<file path="src/rtl/sr_flag_pkg.sv">
// Shared types and default sizes for the SR flag bank.
// Report FSM states are defined here so every file uses the same encoding.
package sr_flag_pkg;

  typedef enum logic {
    IDLE   = 1'b0,
    REPORT = 1'b1
  } state_e;

  localparam int WIDTH_DEF = 8;
  localparam int CNT_W_DEF = 8;

endpackage

</file>
<file path="src/rtl/sr_cell.sv">
// One clocked SR flag bit with a registered rising-edge pulse.
// Set and reset both asserted hold the bit and raise a combinational conflict.
module sr_cell (
  input  logic clk,
  input  logic reset_n,
  input  logic en,
  input  logic s,
  input  logic r,
  output logic q,
  output logic rise,
  output logic conflict
);

  logic q_d, q_q;
  logic rise_d, rise_q;

  always_comb begin
    q_d = q_q;
    if (en && s && !r)      q_d = 1'b1;
    else if (en && !s && r) q_d = 1'b0;
    // Rise is taken against the next value, so a disabled cycle yields zero.
    rise_d = q_d & ~q_q;
  end

  assign conflict = en & s & r;

  always_ff @(posedge clk) begin
    if (!reset_n) begin
      q_q    <= 1'b0;
      rise_q <= 1'b0;
    end else begin
      q_q    <= q_d;
      rise_q <= rise_d;
    end
  end

  assign q    = q_q;
  assign rise = rise_q;

endmodule

</file>
<file path="src/rtl/sr_flag_bank.sv">
// Bank of SR flags with a saturating conflict counter and a valid/ready
// conflict report that captures the first offending mask and flags overflow.
module sr_flag_bank
  import sr_flag_pkg::*;
#(
  parameter int WIDTH = WIDTH_DEF,
  parameter int CNT_W = CNT_W_DEF
) (
  input  logic             clk,
  input  logic             reset_n,
  input  logic             en,
  input  logic [WIDTH-1:0] s,
  input  logic [WIDTH-1:0] r,
  input  logic             cnt_clr,
  output logic [WIDTH-1:0] q,
  output logic [WIDTH-1:0] q_rise,
  output logic [CNT_W-1:0] conflict_cnt,
  output logic             err_valid,
  input  logic             err_ready,
  output logic [WIDTH-1:0] err_mask,
  output logic             err_ovf
);

  localparam logic [CNT_W-1:0] CNT_MAX = {CNT_W{1'b1}};
  localparam logic [CNT_W-1:0] CNT_ONE = {{(CNT_W-1){1'b0}}, 1'b1};

  logic [WIDTH-1:0] conf_vec;
  logic             conflict;

  for (genvar i = 0; i < WIDTH; i++) begin : g_cell
    sr_cell u_cell (
      .clk      (clk),
      .reset_n  (reset_n),
      .en       (en),
      .s        (s[i]),
      .r        (r[i]),
      .q        (q[i]),
      .rise     (q_rise[i]),
      .conflict (conf_vec[i])
    );
  end

  assign conflict = |conf_vec;

  logic [CNT_W-1:0] cnt_d, cnt_q;

  always_comb begin
    cnt_d = cnt_q;
    if (cnt_clr)                         cnt_d = conflict ? CNT_ONE : '0;
    else if (conflict && cnt_q != CNT_MAX) cnt_d = cnt_q + CNT_ONE;
  end

  always_ff @(posedge clk) begin
    if (!reset_n) cnt_q <= '0;
    else          cnt_q <= cnt_d;
  end

  assign conflict_cnt = cnt_q;

  state_e           state_d, state_q;
  logic [WIDTH-1:0] mask_d, mask_q;
  logic             ovf_d, ovf_q;
  logic             valid_d, valid_q;

  always_comb begin
    state_d = state_q;
    mask_d  = mask_q;
    ovf_d   = ovf_q;
    case (state_q)
      IDLE: begin
        if (conflict) begin
          state_d = REPORT;
          mask_d  = conf_vec;
          ovf_d   = 1'b0;
        end
      end
      REPORT: begin
        if (err_ready) begin
          // A new conflict in the accept cycle becomes the next report.
          state_d = conflict ? REPORT : IDLE;
          mask_d  = conflict ? conf_vec : '0;
          ovf_d   = 1'b0;
        end else if (conflict) begin
          ovf_d = 1'b1;
        end
      end
      default: begin
        state_d = IDLE;
        mask_d  = '0;
        ovf_d   = 1'b0;
      end
    endcase
    valid_d = (state_d == REPORT);
  end

  always_ff @(posedge clk) begin
    if (!reset_n) begin
      state_q <= IDLE;
      mask_q  <= '0;
      ovf_q   <= 1'b0;
      valid_q <= 1'b0;
    end else begin
      state_q <= state_d;
      mask_q  <= mask_d;
      ovf_q   <= ovf_d;
      valid_q <= valid_d;
    end
  end

  assign err_valid = valid_q;
  assign err_mask  = mask_q;
  assign err_ovf   = ovf_q;

endmodule

</file>
<file path="config.mk">
export PLATFORM = ihp-sg13g2
export DESIGN_NAME = sr_flag_bank
export DESIGN_NICKNAME = d
export VERILOG_FILES = /design/src/rtl/sr_flag_pkg.sv /design/src/rtl/sr_cell.sv /design/src/rtl/sr_flag_bank.sv
export SDC_FILE = /design/constraint.sdc
export NUM_CORES = 1
export LEC_CHECK = 0
export BUFFER_PORTS_ARGS = -buffer_cell sg13g2_buf_4
export CAP_MARGIN = 25
export CORE_ASPECT_RATIO = 1.1
export CORE_MARGIN = 20
export CORE_UTILIZATION = 29
export CTS_BUF_LIST = sg13g2_buf_8
export DETAILED_ROUTE_END_ITERATION = 16
export PLACE_DENSITY = 0.59
export SLEW_MARGIN = 20
export SYNTH_ARGS = -nofsm -noshare
export SYNTH_HDL_FRONTEND = slang
export SYNTH_SLANG_ARGS = --single-unit
</file>
<file path="constraint.sdc">
create_clock -name clk -period 1 [get_ports clk]
set_input_delay 0.1 -clock clk [delete_from_list [all_inputs] [get_ports clk]]
set_output_delay 0.1 -clock clk [all_outputs]
set_load 0.005 [all_outputs]
</file>
<file path="ihp-sg13g2_excerpts/config.mk">
# Excerpt of ihp-sg13g2/config.mk
# The design's config.mk overrides what is set with ?=.
export DONT_USE_CELLS += \
sg13g2_lgcp_1 \
sg13g2_sighold \
sg13g2_slgcp_1 \
sg13g2_dfrbp_2
export CORE_MARGIN ?= 17.5
export PLACE_DENSITY ?= 0.65
export MIN_ROUTING_LAYER    ?= Metal2
export MAX_ROUTING_LAYER    ?= Metal5
</file>
<file path="ihp-sg13g2_excerpts/tech.lef">
# Excerpt of ihp-sg13g2/lef/sg13g2_tech.lef
LAYER Metal1
  TYPE ROUTING ;
  DIRECTION HORIZONTAL ;
  PITCH 0.42 ;
  WIDTH 0.16 ;
END Metal1
LAYER Metal2
  TYPE ROUTING ;
  DIRECTION VERTICAL ;
  PITCH 0.48 ;
  WIDTH 0.20 ;
END Metal2
LAYER Metal3
  TYPE ROUTING ;
  DIRECTION HORIZONTAL ;
  PITCH 0.42 ;
  WIDTH 0.20 ;
END Metal3
LAYER Metal4
  TYPE ROUTING ;
  DIRECTION VERTICAL ;
  PITCH 0.48 ;
  WIDTH 0.20 ;
END Metal4
LAYER Metal5
  TYPE ROUTING ;
  DIRECTION HORIZONTAL ;
  PITCH 0.42 ;
  WIDTH 0.20 ;
END Metal5
# Excerpt of ihp-sg13g2/lef/sg13g2_stdcell.lef
SITE CoreSite
  CLASS CORE ;
  SIZE 0.48 BY 3.78 ;
END CoreSite
</file>
<file path="ihp-sg13g2_excerpts/setRC.tcl">
# Excerpt of ihp-sg13g2/setRC.tcl
# kohm/um and pF/um, for estimates until the routed wires are extracted.
set_layer_rc -layer Metal2 -resistance 2.53519E-03 -capacitance 1.69121E-04
set_layer_rc -layer Metal3 -resistance 1.54329E-03 -capacitance 1.82832E-04
set_layer_rc -layer Metal4 -resistance 6.31424E-04 -capacitance 1.66454E-04
set_layer_rc -layer Metal5 -resistance 6.84051E-04 -capacitance 8.57431E-05
set_wire_rc -signal -resistance 2.07259E-03 -capacitance 1.73072E-04
set_wire_rc -clock -resistance 2.48603E-03 -capacitance 1.44812E-04
</file>
<file path="ihp-sg13g2_excerpts/cells.lib">
/* Excerpt of the cell library that the flow read, with its values unchanged. It holds, for a
   selection of cell families, the type with the most instances after synthesis. Some cells of the
   worst setup path after layout are included. Some of that path's arcs have their delay table, in
   full. Of an arc's conditions, only those that set its delay on the path are kept. The other
   tables are samples, cut to their first index points. Other cells, attributes and tables are
   omitted. */
/* ihp-sg13g2/lib/sg13g2_stdcell_typ_1p20V_25C.lib */
library (sg13g2_stdcell_typ_1p20V_25C) {
  delay_model : table_lookup;
  capacitive_load_unit (1,pf);
  leakage_power_unit : "1pW";
  time_unit : "1ns";
  voltage_unit : "1V";
  nom_temperature : 25;
  nom_voltage : 1.2;
  operating_conditions (sg13g2_stdcell_typ_1p20V_25C) {
    process : 1;
    temperature : 25;
    voltage : 1.2;
  }
  lu_table_template (TIMING_DELAY_7x7ds1) {
    variable_1 : input_net_transition;
    variable_2 : total_output_net_capacitance;
  }
  power_lut_template (passive_POWER_7x1ds1) {
    variable_1 : input_transition_time;
  }
  cell (sg13g2_a21oi_1) {
    area : 9.072;
    cell_leakage_power : 114.477;
    pin (Y) {
      direction : "output";
      function : "!((A1*A2)+B1)";
    }
    pin (A1) {
      direction : "input";
      capacitance : 0.00301392;
    }
    pin (A2) {
      direction : "input";
      capacitance : 0.00304949;
    }
    pin (B1) {
      direction : "input";
      capacitance : 0.00287829;
    }
  }
  cell (sg13g2_buf_1) {
    area : 7.2576;
    cell_leakage_power : 110.317;
    pin (X) {
      direction : "output";
      function : "A";
    }
    pin (A) {
      direction : "input";
      capacitance : 0.00226339;
    }
  }
  cell (sg13g2_dfrbpq_1) {
    area : 48.9888;
    cell_leakage_power : 510.516;
    pin (Q) {
      direction : "output";
      function : "IQ";
      timing () {
        related_pin : "CLK";
        timing_sense : non_unate;
        timing_type : rising_edge;
        cell_rise (TIMING_DELAY_7x7ds1) {
          index_1 ("0.0186, 0.0966, 0.174, 0.3294, 0.6408, 1.263, 2.5074");
          index_2 ("0.001, 0.0234, 0.039, 0.0648, 0.108, 0.18, 0.3");
          values ( \
            "0.156312, 0.221556, 0.264872, 0.336742, 0.456284, 0.655461, 0.98727", \
            "0.193883, 0.259702, 0.303134, 0.374646, 0.494267, 0.693571, 1.02603", \
            "0.219552, 0.28525, 0.328671, 0.400172, 0.519756, 0.718981, 1.05283", \
            "0.258003, 0.323679, 0.367198, 0.438686, 0.558207, 0.75734, 1.0894", \
            "0.313349, 0.378983, 0.422406, 0.494019, 0.613563, 0.812697, 1.14462", \
            "0.389671, 0.455303, 0.498808, 0.570266, 0.689911, 0.889149, 1.22102", \
            "0.492522, 0.55849, 0.601935, 0.673454, 0.793027, 0.992345, 1.32417" \
          );
        }
      }
    }
    pin (CLK) {
      direction : "input";
      capacitance : 0.00276968;
      internal_power () {
        rise_power (passive_POWER_7x1ds1) {
          index_1 ("0.0186, 0.0966, 0.174");
          values ( \
            "0.0110468, 0.0106605, 0.0106869" \
          );
        }
      }
    }
    pin (D) {
      direction : "input";
      capacitance : 0.00141962;
    }
    pin (RESET_B) {
      direction : "input";
      capacitance : 0.00508666;
    }
    ff (IQ,IQN) {
      clear : "RESET_B'";
      clocked_on : "CLK";
      next_state : "D";
    }
  }
  cell (sg13g2_nor3_1) {
    area : 9.072;
    pin (Y) {
      direction : "output";
      function : "!(A+B+C)";
      timing () {
        related_pin : "C";
        timing_sense : negative_unate;
        timing_type : combinational;
        cell_rise (TIMING_DELAY_7x7ds1) {
          index_1 ("0.0186, 0.0966, 0.174, 0.3294, 0.6408, 1.263, 2.5074");
          index_2 ("0.001, 0.0234, 0.039, 0.0648, 0.108, 0.18, 0.3");
          values ( \
            "0.05497, 0.255903, 0.392517, 0.618077, 0.995398, 1.62475, 2.67217", \
            "0.079928, 0.28532, 0.42247, 0.648649, 1.02742, 1.6559, 2.70405", \
            "0.0963977, 0.315647, 0.452484, 0.678887, 1.0568, 1.68655, 2.73439", \
            "0.11943, 0.375461, 0.516709, 0.74326, 1.12112, 1.75048, 2.79877", \
            "0.152682, 0.473243, 0.633798, 0.873176, 1.25466, 1.88333, 2.93113", \
            "0.200094, 0.611651, 0.809913, 1.09075, 1.50509, 2.14683, 3.19143", \
            "0.268871, 0.802406, 1.05985, 1.41127, 1.91209, 2.6306, 3.7215" \
          );
        }
      }
    }
    pin (A) {
      direction : "input";
      capacitance : 0.00301098;
    }
    pin (B) {
      direction : "input";
      capacitance : 0.00302226;
    }
    pin (C) {
      direction : "input";
      capacitance : 0.00289876;
    }
  }
  cell (sg13g2_o21ai_1) {
    area : 9.072;
    pin (Y) {
      direction : "output";
      function : "!((A1+A2)*B1)";
      timing () {
        related_pin : "B1";
        timing_sense : negative_unate;
        timing_type : combinational;
        when : "(!A1 * A2)";
        cell_fall (TIMING_DELAY_7x7ds1) {
          index_1 ("0.0186, 0.0966, 0.174, 0.3294, 0.6408, 1.263, 2.5074");
          index_2 ("0.001, 0.0234, 0.039, 0.0648, 0.108, 0.18, 0.3");
          values ( \
            "0.0305325, 0.125421, 0.189685, 0.295857, 0.473533, 0.769475, 1.2627", \
            "0.0513187, 0.164905, 0.230136, 0.336448, 0.514298, 0.81075, 1.30396", \
            "0.0623565, 0.198658, 0.268314, 0.376429, 0.554242, 0.850408, 1.34397", \
            "0.0764785, 0.250706, 0.332275, 0.450627, 0.633447, 0.929889, 1.42266", \
            "0.0946925, 0.325776, 0.429484, 0.57201, 0.778373, 1.08925, 1.58432", \
            "0.116567, 0.429012, 0.565673, 0.750947, 1.00547, 1.36629, 1.89842", \
            "0.139551, 0.558188, 0.747135, 0.995308, 1.33004, 1.78661, 2.42144" \
          );
        }
      }
    }
    pin (A1) {
      direction : "input";
      capacitance : 0.00337155;
    }
    pin (A2) {
      direction : "input";
      capacitance : 0.0033406;
    }
    pin (B1) {
      direction : "input";
      capacitance : 0.00320963;
    }
  }
}
</file>
== Yosys cells after proc, flatten, opt, wreduce, memory -nomap -nowiden ==
Cells that the tools add are included.
Widths: inputs -> output; s select.
Word-level totals
  register bits after elaboration: 34
  input bits: 21
  output and inout port bits: 34
  logic and storage cells: 141
Cells by class
  $add $sub $neg: 1
  equality and inequality tests: 4
  muxes and demuxes: 30
  bitwise gates (word level): 33
  reductions and logical operators: 53
Operators with widths (count)
  $mux 8: 5
  $logic_and 1x1->1: 33
  $and 1x1->1: 24
  $mux 1: 22
  $logic_not 1->1: 16
  $pmux 8 s2: 1
  $not 1->1: 9
  $add 8x1->8 const B: 1
  $ne 8x8->1 const B: 1
  $reduce_or 8->1: 1
  $ne 2x2->1 const B: 2
  $pmux 1 s2: 2
  $reduce_and 2->1: 2
  $ne 3x3->1 const B: 1
  $reduce_bool 2->1: 1

== Logic depth before layout (Yosys ltp) ==
  word-level depth: 6
  depth in mapped cells: 5
  mapped depth without buffers: 4

== By module ==
A second synthesis with hierarchy kept.
Second synthesis, totals
  cell total of the unflattened synthesis: 189
  area, all modules: 3193.3 µm²
By module, submodules not included
  sr_flag_bank: times used 1, cells each 93, area an instance 1727.3 µm², sequential area each 881.8 µm²
  sr_cell: times used 8, cells each 12, area an instance 183.3 µm², sequential area each 98.0 µm²

== Worst setup path after synthesis ==
OpenSTA, ideal clock, no wires.
  kind: register to register
  from: register cnt_q[1] (netlist: conflict_cnt[1])
  to: register cnt_q[4] (netlist: conflict_cnt[4])
  library setup time: 122 ps
  arrival: 748 ps
  required time: 878 ps
  slack: 131 ps
  cell stages (with the launch flop): 5
  buffers on the path: 0
  path through: dfrbpq_1 -> and4_1 -> o21ai_1 -> nor3_1 -> mux2_1
Between the ends
  word-level cells in the longest chain between the ends: 3
  elaborated cells between the ends (all ways): 6
  those cells by class: add/sub (1); eq/ne (1); mux (2); reduce/logical (2)
RTL lines
  start, declared: RTL line sr_flag_bank.sv:45  | logic [CNT_W-1:0] cnt_d, cnt_q;
  start signal, assigned: RTL line sr_flag_bank.sv:55  | else cnt_q <= cnt_d;
  $add 8x1->8 / $ne 8x8->1 (equally long branches): RTL line sr_flag_bank.sv:50  | else if (conflict && cnt_q != CNT_MAX) cnt_d = cnt_q + CNT_ONE;
  $mux 8 / $logic_and 1x1->1 (equally long branches): RTL line sr_flag_bank.sv:50
  $mux 8 / $reduce_bool 2->1 (equally long branches)
Parallel ways exist; a longest one is shown, timed or not. The select of a mux whose other input is x is not followed.
A chain may end at the register's enable or synchronous reset.

== Worst setup path after layout ==
  from: register cnt_q[2] (netlist: conflict_cnt[2])
  to: register cnt_q[4] (netlist: conflict_cnt[4])
Same word-level chain as after synthesis.

== Cells and area after synthesis, for the excerpt's cell types ==
Cells by type
  dfrbpq_1: count 34, area 1665.6 µm²
  a21oi_1: count 32, area 290.3 µm²
  buf_1: count 19, area 137.9 µm²
  o21ai_1: count 16, area 145.2 µm²
  nor3_1: count 4, area 36.3 µm²
  types not in the excerpt (21): count 97, area 1003.2 µm²
  all cells: count 202, area 3278.5 µm²

== Slew, load and delay along the final worst setup path ==
With extracted wires. A load is pins plus wire; the timer also models wire resistance, so a delay can differ from the table's value at that load.
Launch
  kind: register to register
  launch clock arrival: 0.1680 ns
Arcs
  dfrbpq_1: arc CLK->Q, transitions rise->rise, wire delay to the input 0.0000 ns, slew at the input 0.0272 ns, load 0.0186 pF, cell delay 0.2117 ns, arrival at the output 0.3796 ns
  and4_1: arc C->X, transitions rise->rise, wire delay to the input 0.0002 ns, slew at the input 0.0832 ns, load 0.0088 pF, cell delay 0.1883 ns, arrival at the output 0.5682 ns
  o21ai_1: arc B1->Y, transitions rise->fall, wire delay to the input 0.0000 ns, slew at the input 0.0594 ns, load 0.0155 pF, cell delay 0.1090 ns, arrival at the output 0.6773 ns
  nor3_1: arc C->Y, transitions fall->rise, wire delay to the input 0.0001 ns, slew at the input 0.1078 ns, load 0.0058 pF, cell delay 0.1267 ns, arrival at the output 0.8041 ns
  mux2_1: arc S->X, transitions rise->fall, wire delay to the input 0.0000 ns, slew at the input 0.1190 ns, load 0.0022 pF, cell delay 0.1817 ns, arrival at the output 0.9858 ns
End of the path
  arrival: 0.9858 ns
  required time: 1.0505 ns
  slack: 0.0647 ns

==> results by group <==
Place
  – Port bufs: 54
  – RePlAce Congestion: 0.5077
  – Post-DP HPWL: 5855 um
  – DP Area: 0.004316 sq mm

Global routing
  – Number of global-route vias before repair: ~1700
  – First-pass GRT wire length: 11250 um
  – Remaining global-route overflow: 0
  – GRT Total Usage: 4.828%
  – Initial antenna violation count: 0
  – Gr busiest metal: Metal2
  – Largest net degree at the start of global routing: 9
  – GRT Metal2 Usage: ~11%
  – GR Util Metal4: 0%
  – Routing usage on Metal3: between 8 and 9%

Route
  – Drt wl/cell: between 20 and 25 um
  – Initial drt markers: 53
  – DR pass1 iterations: 4
  – Residual DRC: 0
  – DR vias/cell: approximately 5.4
  – Routed via count: 1656
  – Total Wirelength: approximately 7300 um
  – Post-DRT Antenna Nets: 0

Worst setup path
  – Startpoint types: register
  – Setup Crit Path Kind: reg2reg
  – Crit. End Element: register
  – Critical path buffers and inverters: 0
  – Max Fanout on Critical Path: 4
  – CP max stage cell: dfrbpq_1
  – Critical Path Max Stage Delay: 210 ps
  – CP arrival: 990 ps
  – Cell family with most CP delay: simple AND/OR/NAND/NOR gates
  – WP data required: 1050 ps
  – Crit path cell chain: and4_1 > o21ai_1 > nor3_1 > mux2_1

Cells and area
  – Register Area: 0.001667 sq mm
  – Layout cell share with drive strength beyond 1: 23.62%
  – Final instance area: 0.004594 sq mm
  – Filler cells: ~660
  – Layout area overhead: 40.12%
  – N_diodes: 0
  – Nets: between 300 and 400
  – Multi-input gate area: about 0.0013 sq mm

Yosys
  – Synth warnings: 1
  – Commonest cells in the netlist: dfrbpq_1, a21oi_1, buf_1
  – Mapped Area: 0.003279 sq mm
  – Register area share after synthesis: between 50% and 60%
  – Yosys top cell area share: ~51%
  – Synth area leaders: dfrbpq_1, a21oi_1, o21ai_1
  – Synth area leader: dfrbpq_1
  – Unique cell type count in the Yosys netlist: 26
  – Most used flip-flop cell after synthesis: dfrbpq_1
  – Gate Count Post-Synth: ~200
  – Yosys reg bits: 34
  – Mapped Avg Cell Area: 16.23 sq um
  – Most frequent cell after synthesis: dfrbpq_1

Die
  – Initial Utilization: 30.73%
  – Die width: about 140 um
  – Tap cells: 0
  – Number of top-level pins: 55
  – Core area: approximately 0.011 sq mm
  – Die ar.: between 0.02 and 0.025 sq mm
  – # rows: 28
  – Die height: between 150 and 200 um

Power
  – Leak: ~410 nW
  – Power consumption: 3.306 mW
  – Pwr per Cell Area: 719.6 mW/mm^2
  – Worst VDD drop: between 5 and 6 mV

CTS
  – Clk Latency, worst-skew pair: roughly 170 ps
  – TritonCTS clock tree: built
  – Total clock sinks: 34
  – H-Tree Depth: 3
  – Num CTS Buffers: 9
  – Clk slew on worst S/H paths: approximately 30 ps
  – CTS max path bufs: 2
  – CTS root buffer: buf_8

Hold path
  – Worst hold path class: in2reg

Timing
  – Post-Route Setup TNS: 0 ps
  – Worst slew pin tran: about 200 ps
  – Max-fanout violation count: 0
  – Slew margin rel.: 91.96%
  – Max Slew Vio Count: 0
  – Tmin final: 935.3 ps
  – Clock Skews: roughly 1.5 ps
  – # setup viols final: 0
  – Fin. Hold Viols: 0
  – Unrepaired setup endpoints after global routing: no
  – Fmax: ~1100 MHz
  – Period utilisation layout: slightly above 90%

Status
  – Status: complete, no violations

Job
  – Max Cap Viol: 0
## metrics by stage
stage               instances  worst slack (ps)  hold slack (ps)  utilization, %
floorplan                 235             130.6            160.7               -
global placement          293             20.13            250.7           40.46
detailed placement        293             2.175            253.3           40.46
CTS                       308             63.10            69.58           42.76
global route              309             3.136            72.92           43.06
finish                    309             64.66            79.43           43.06
## metal layers
metal	up-vias	wire length (um)	share of wire [%]
Metal1	918	-	-
Metal5	-	0	0
Metal3	10	3394	47
Metal4	0	21	0.29
Metal2	728	3838	53
## sequential cells by signal, summed over array words and instances (netlist names)
signal	cells
err_valid	1
conflict_cnt	8
err_ovf	1
g_cell.u_cell.q	8
err_mask	8
g_cell.u_cell.rise	8
## cell families after synthesis
group / after synthesis / share of synthesized area, %
other cells: 1 / 0.2214
compound gates: 54 / 15.44
simple gates: 69 / 22.19
flops: 34 / 50.80
buf+inv: 40 / 9.132
mux: 4 / 2.214
## path summary, 6_finish.rpt
| path | end | depth (start not counted) | slack [ps] | startpoint |
|---|---|---|---|---|
| max | conflict_cnt[4]$_SDFFE_PN0P_ | 4 | 60 | conflict_cnt[2]$_SDFFE_PN0P_ |
| min reg2reg | g_cell[7].u_cell.rise$_SDFF_PN0_ | 1 | 300 | g_cell[7].u_cell.q$_SDFF_PN0_ |
| max reg2reg | conflict_cnt[4]$_SDFFE_PN0P_ | 4 | 60 | conflict_cnt[2]$_SDFFE_PN0P_ |
| min | g_cell[3].u_cell.rise$_SDFF_PN0_ | 2 | 80 | r[3] |
## power breakdown
| part | total [mW] | switching, mW | internal, mW |
|---|---|---|---|
| clock network | 1.07 | 0.396 | 0.678 |
| registers | 1.93 | 0.0266 | 1.90 |
| logic | 0.301 | 0.145 | 0.156 |
## cells in the final DEF (no fill, tap or decap)
cell type / n
buf_4: 54
tiehi: 34
dfrbpq_1: 33
a21oi_1: 32
buf_1: 23
inv_1: 22
o21ai_1: 16
buf_8: 11
nor2_1: 10
and4_1: 9
nand3b_1: 8
nand4_1: 8
nor4_1: 8
or2_1: 5
and2_1: 5
a22oi_1: 4
mux2_1: 4
buf_2: 4
nand3_1: 3
nand2_1: 3
nor3_1: 3
and4_2: 2
nand2b_1: 2
a221oi_1: 1
nor3_2: 1
nor2b_1: 1
a21o_1: 1
and3_1: 1
dfrbpq_2: 1
## cell type report
type	instances	area share, %
flip-flops and latches	34	36.30
multi-input cells	127	28.59
repair buffers	83	22.51
tie cells	34	5.371
clock buffers	9	4.621
inverters	16	1.896
clock inverters	6	0.7109
## what timing repair did
item	in CTS	in global routing
resized for setup	0	2
setup buffers	0	1
endpoints found under the setup margin	0	4
hold buffers	0	0
(Power assumes the default switching activity.)
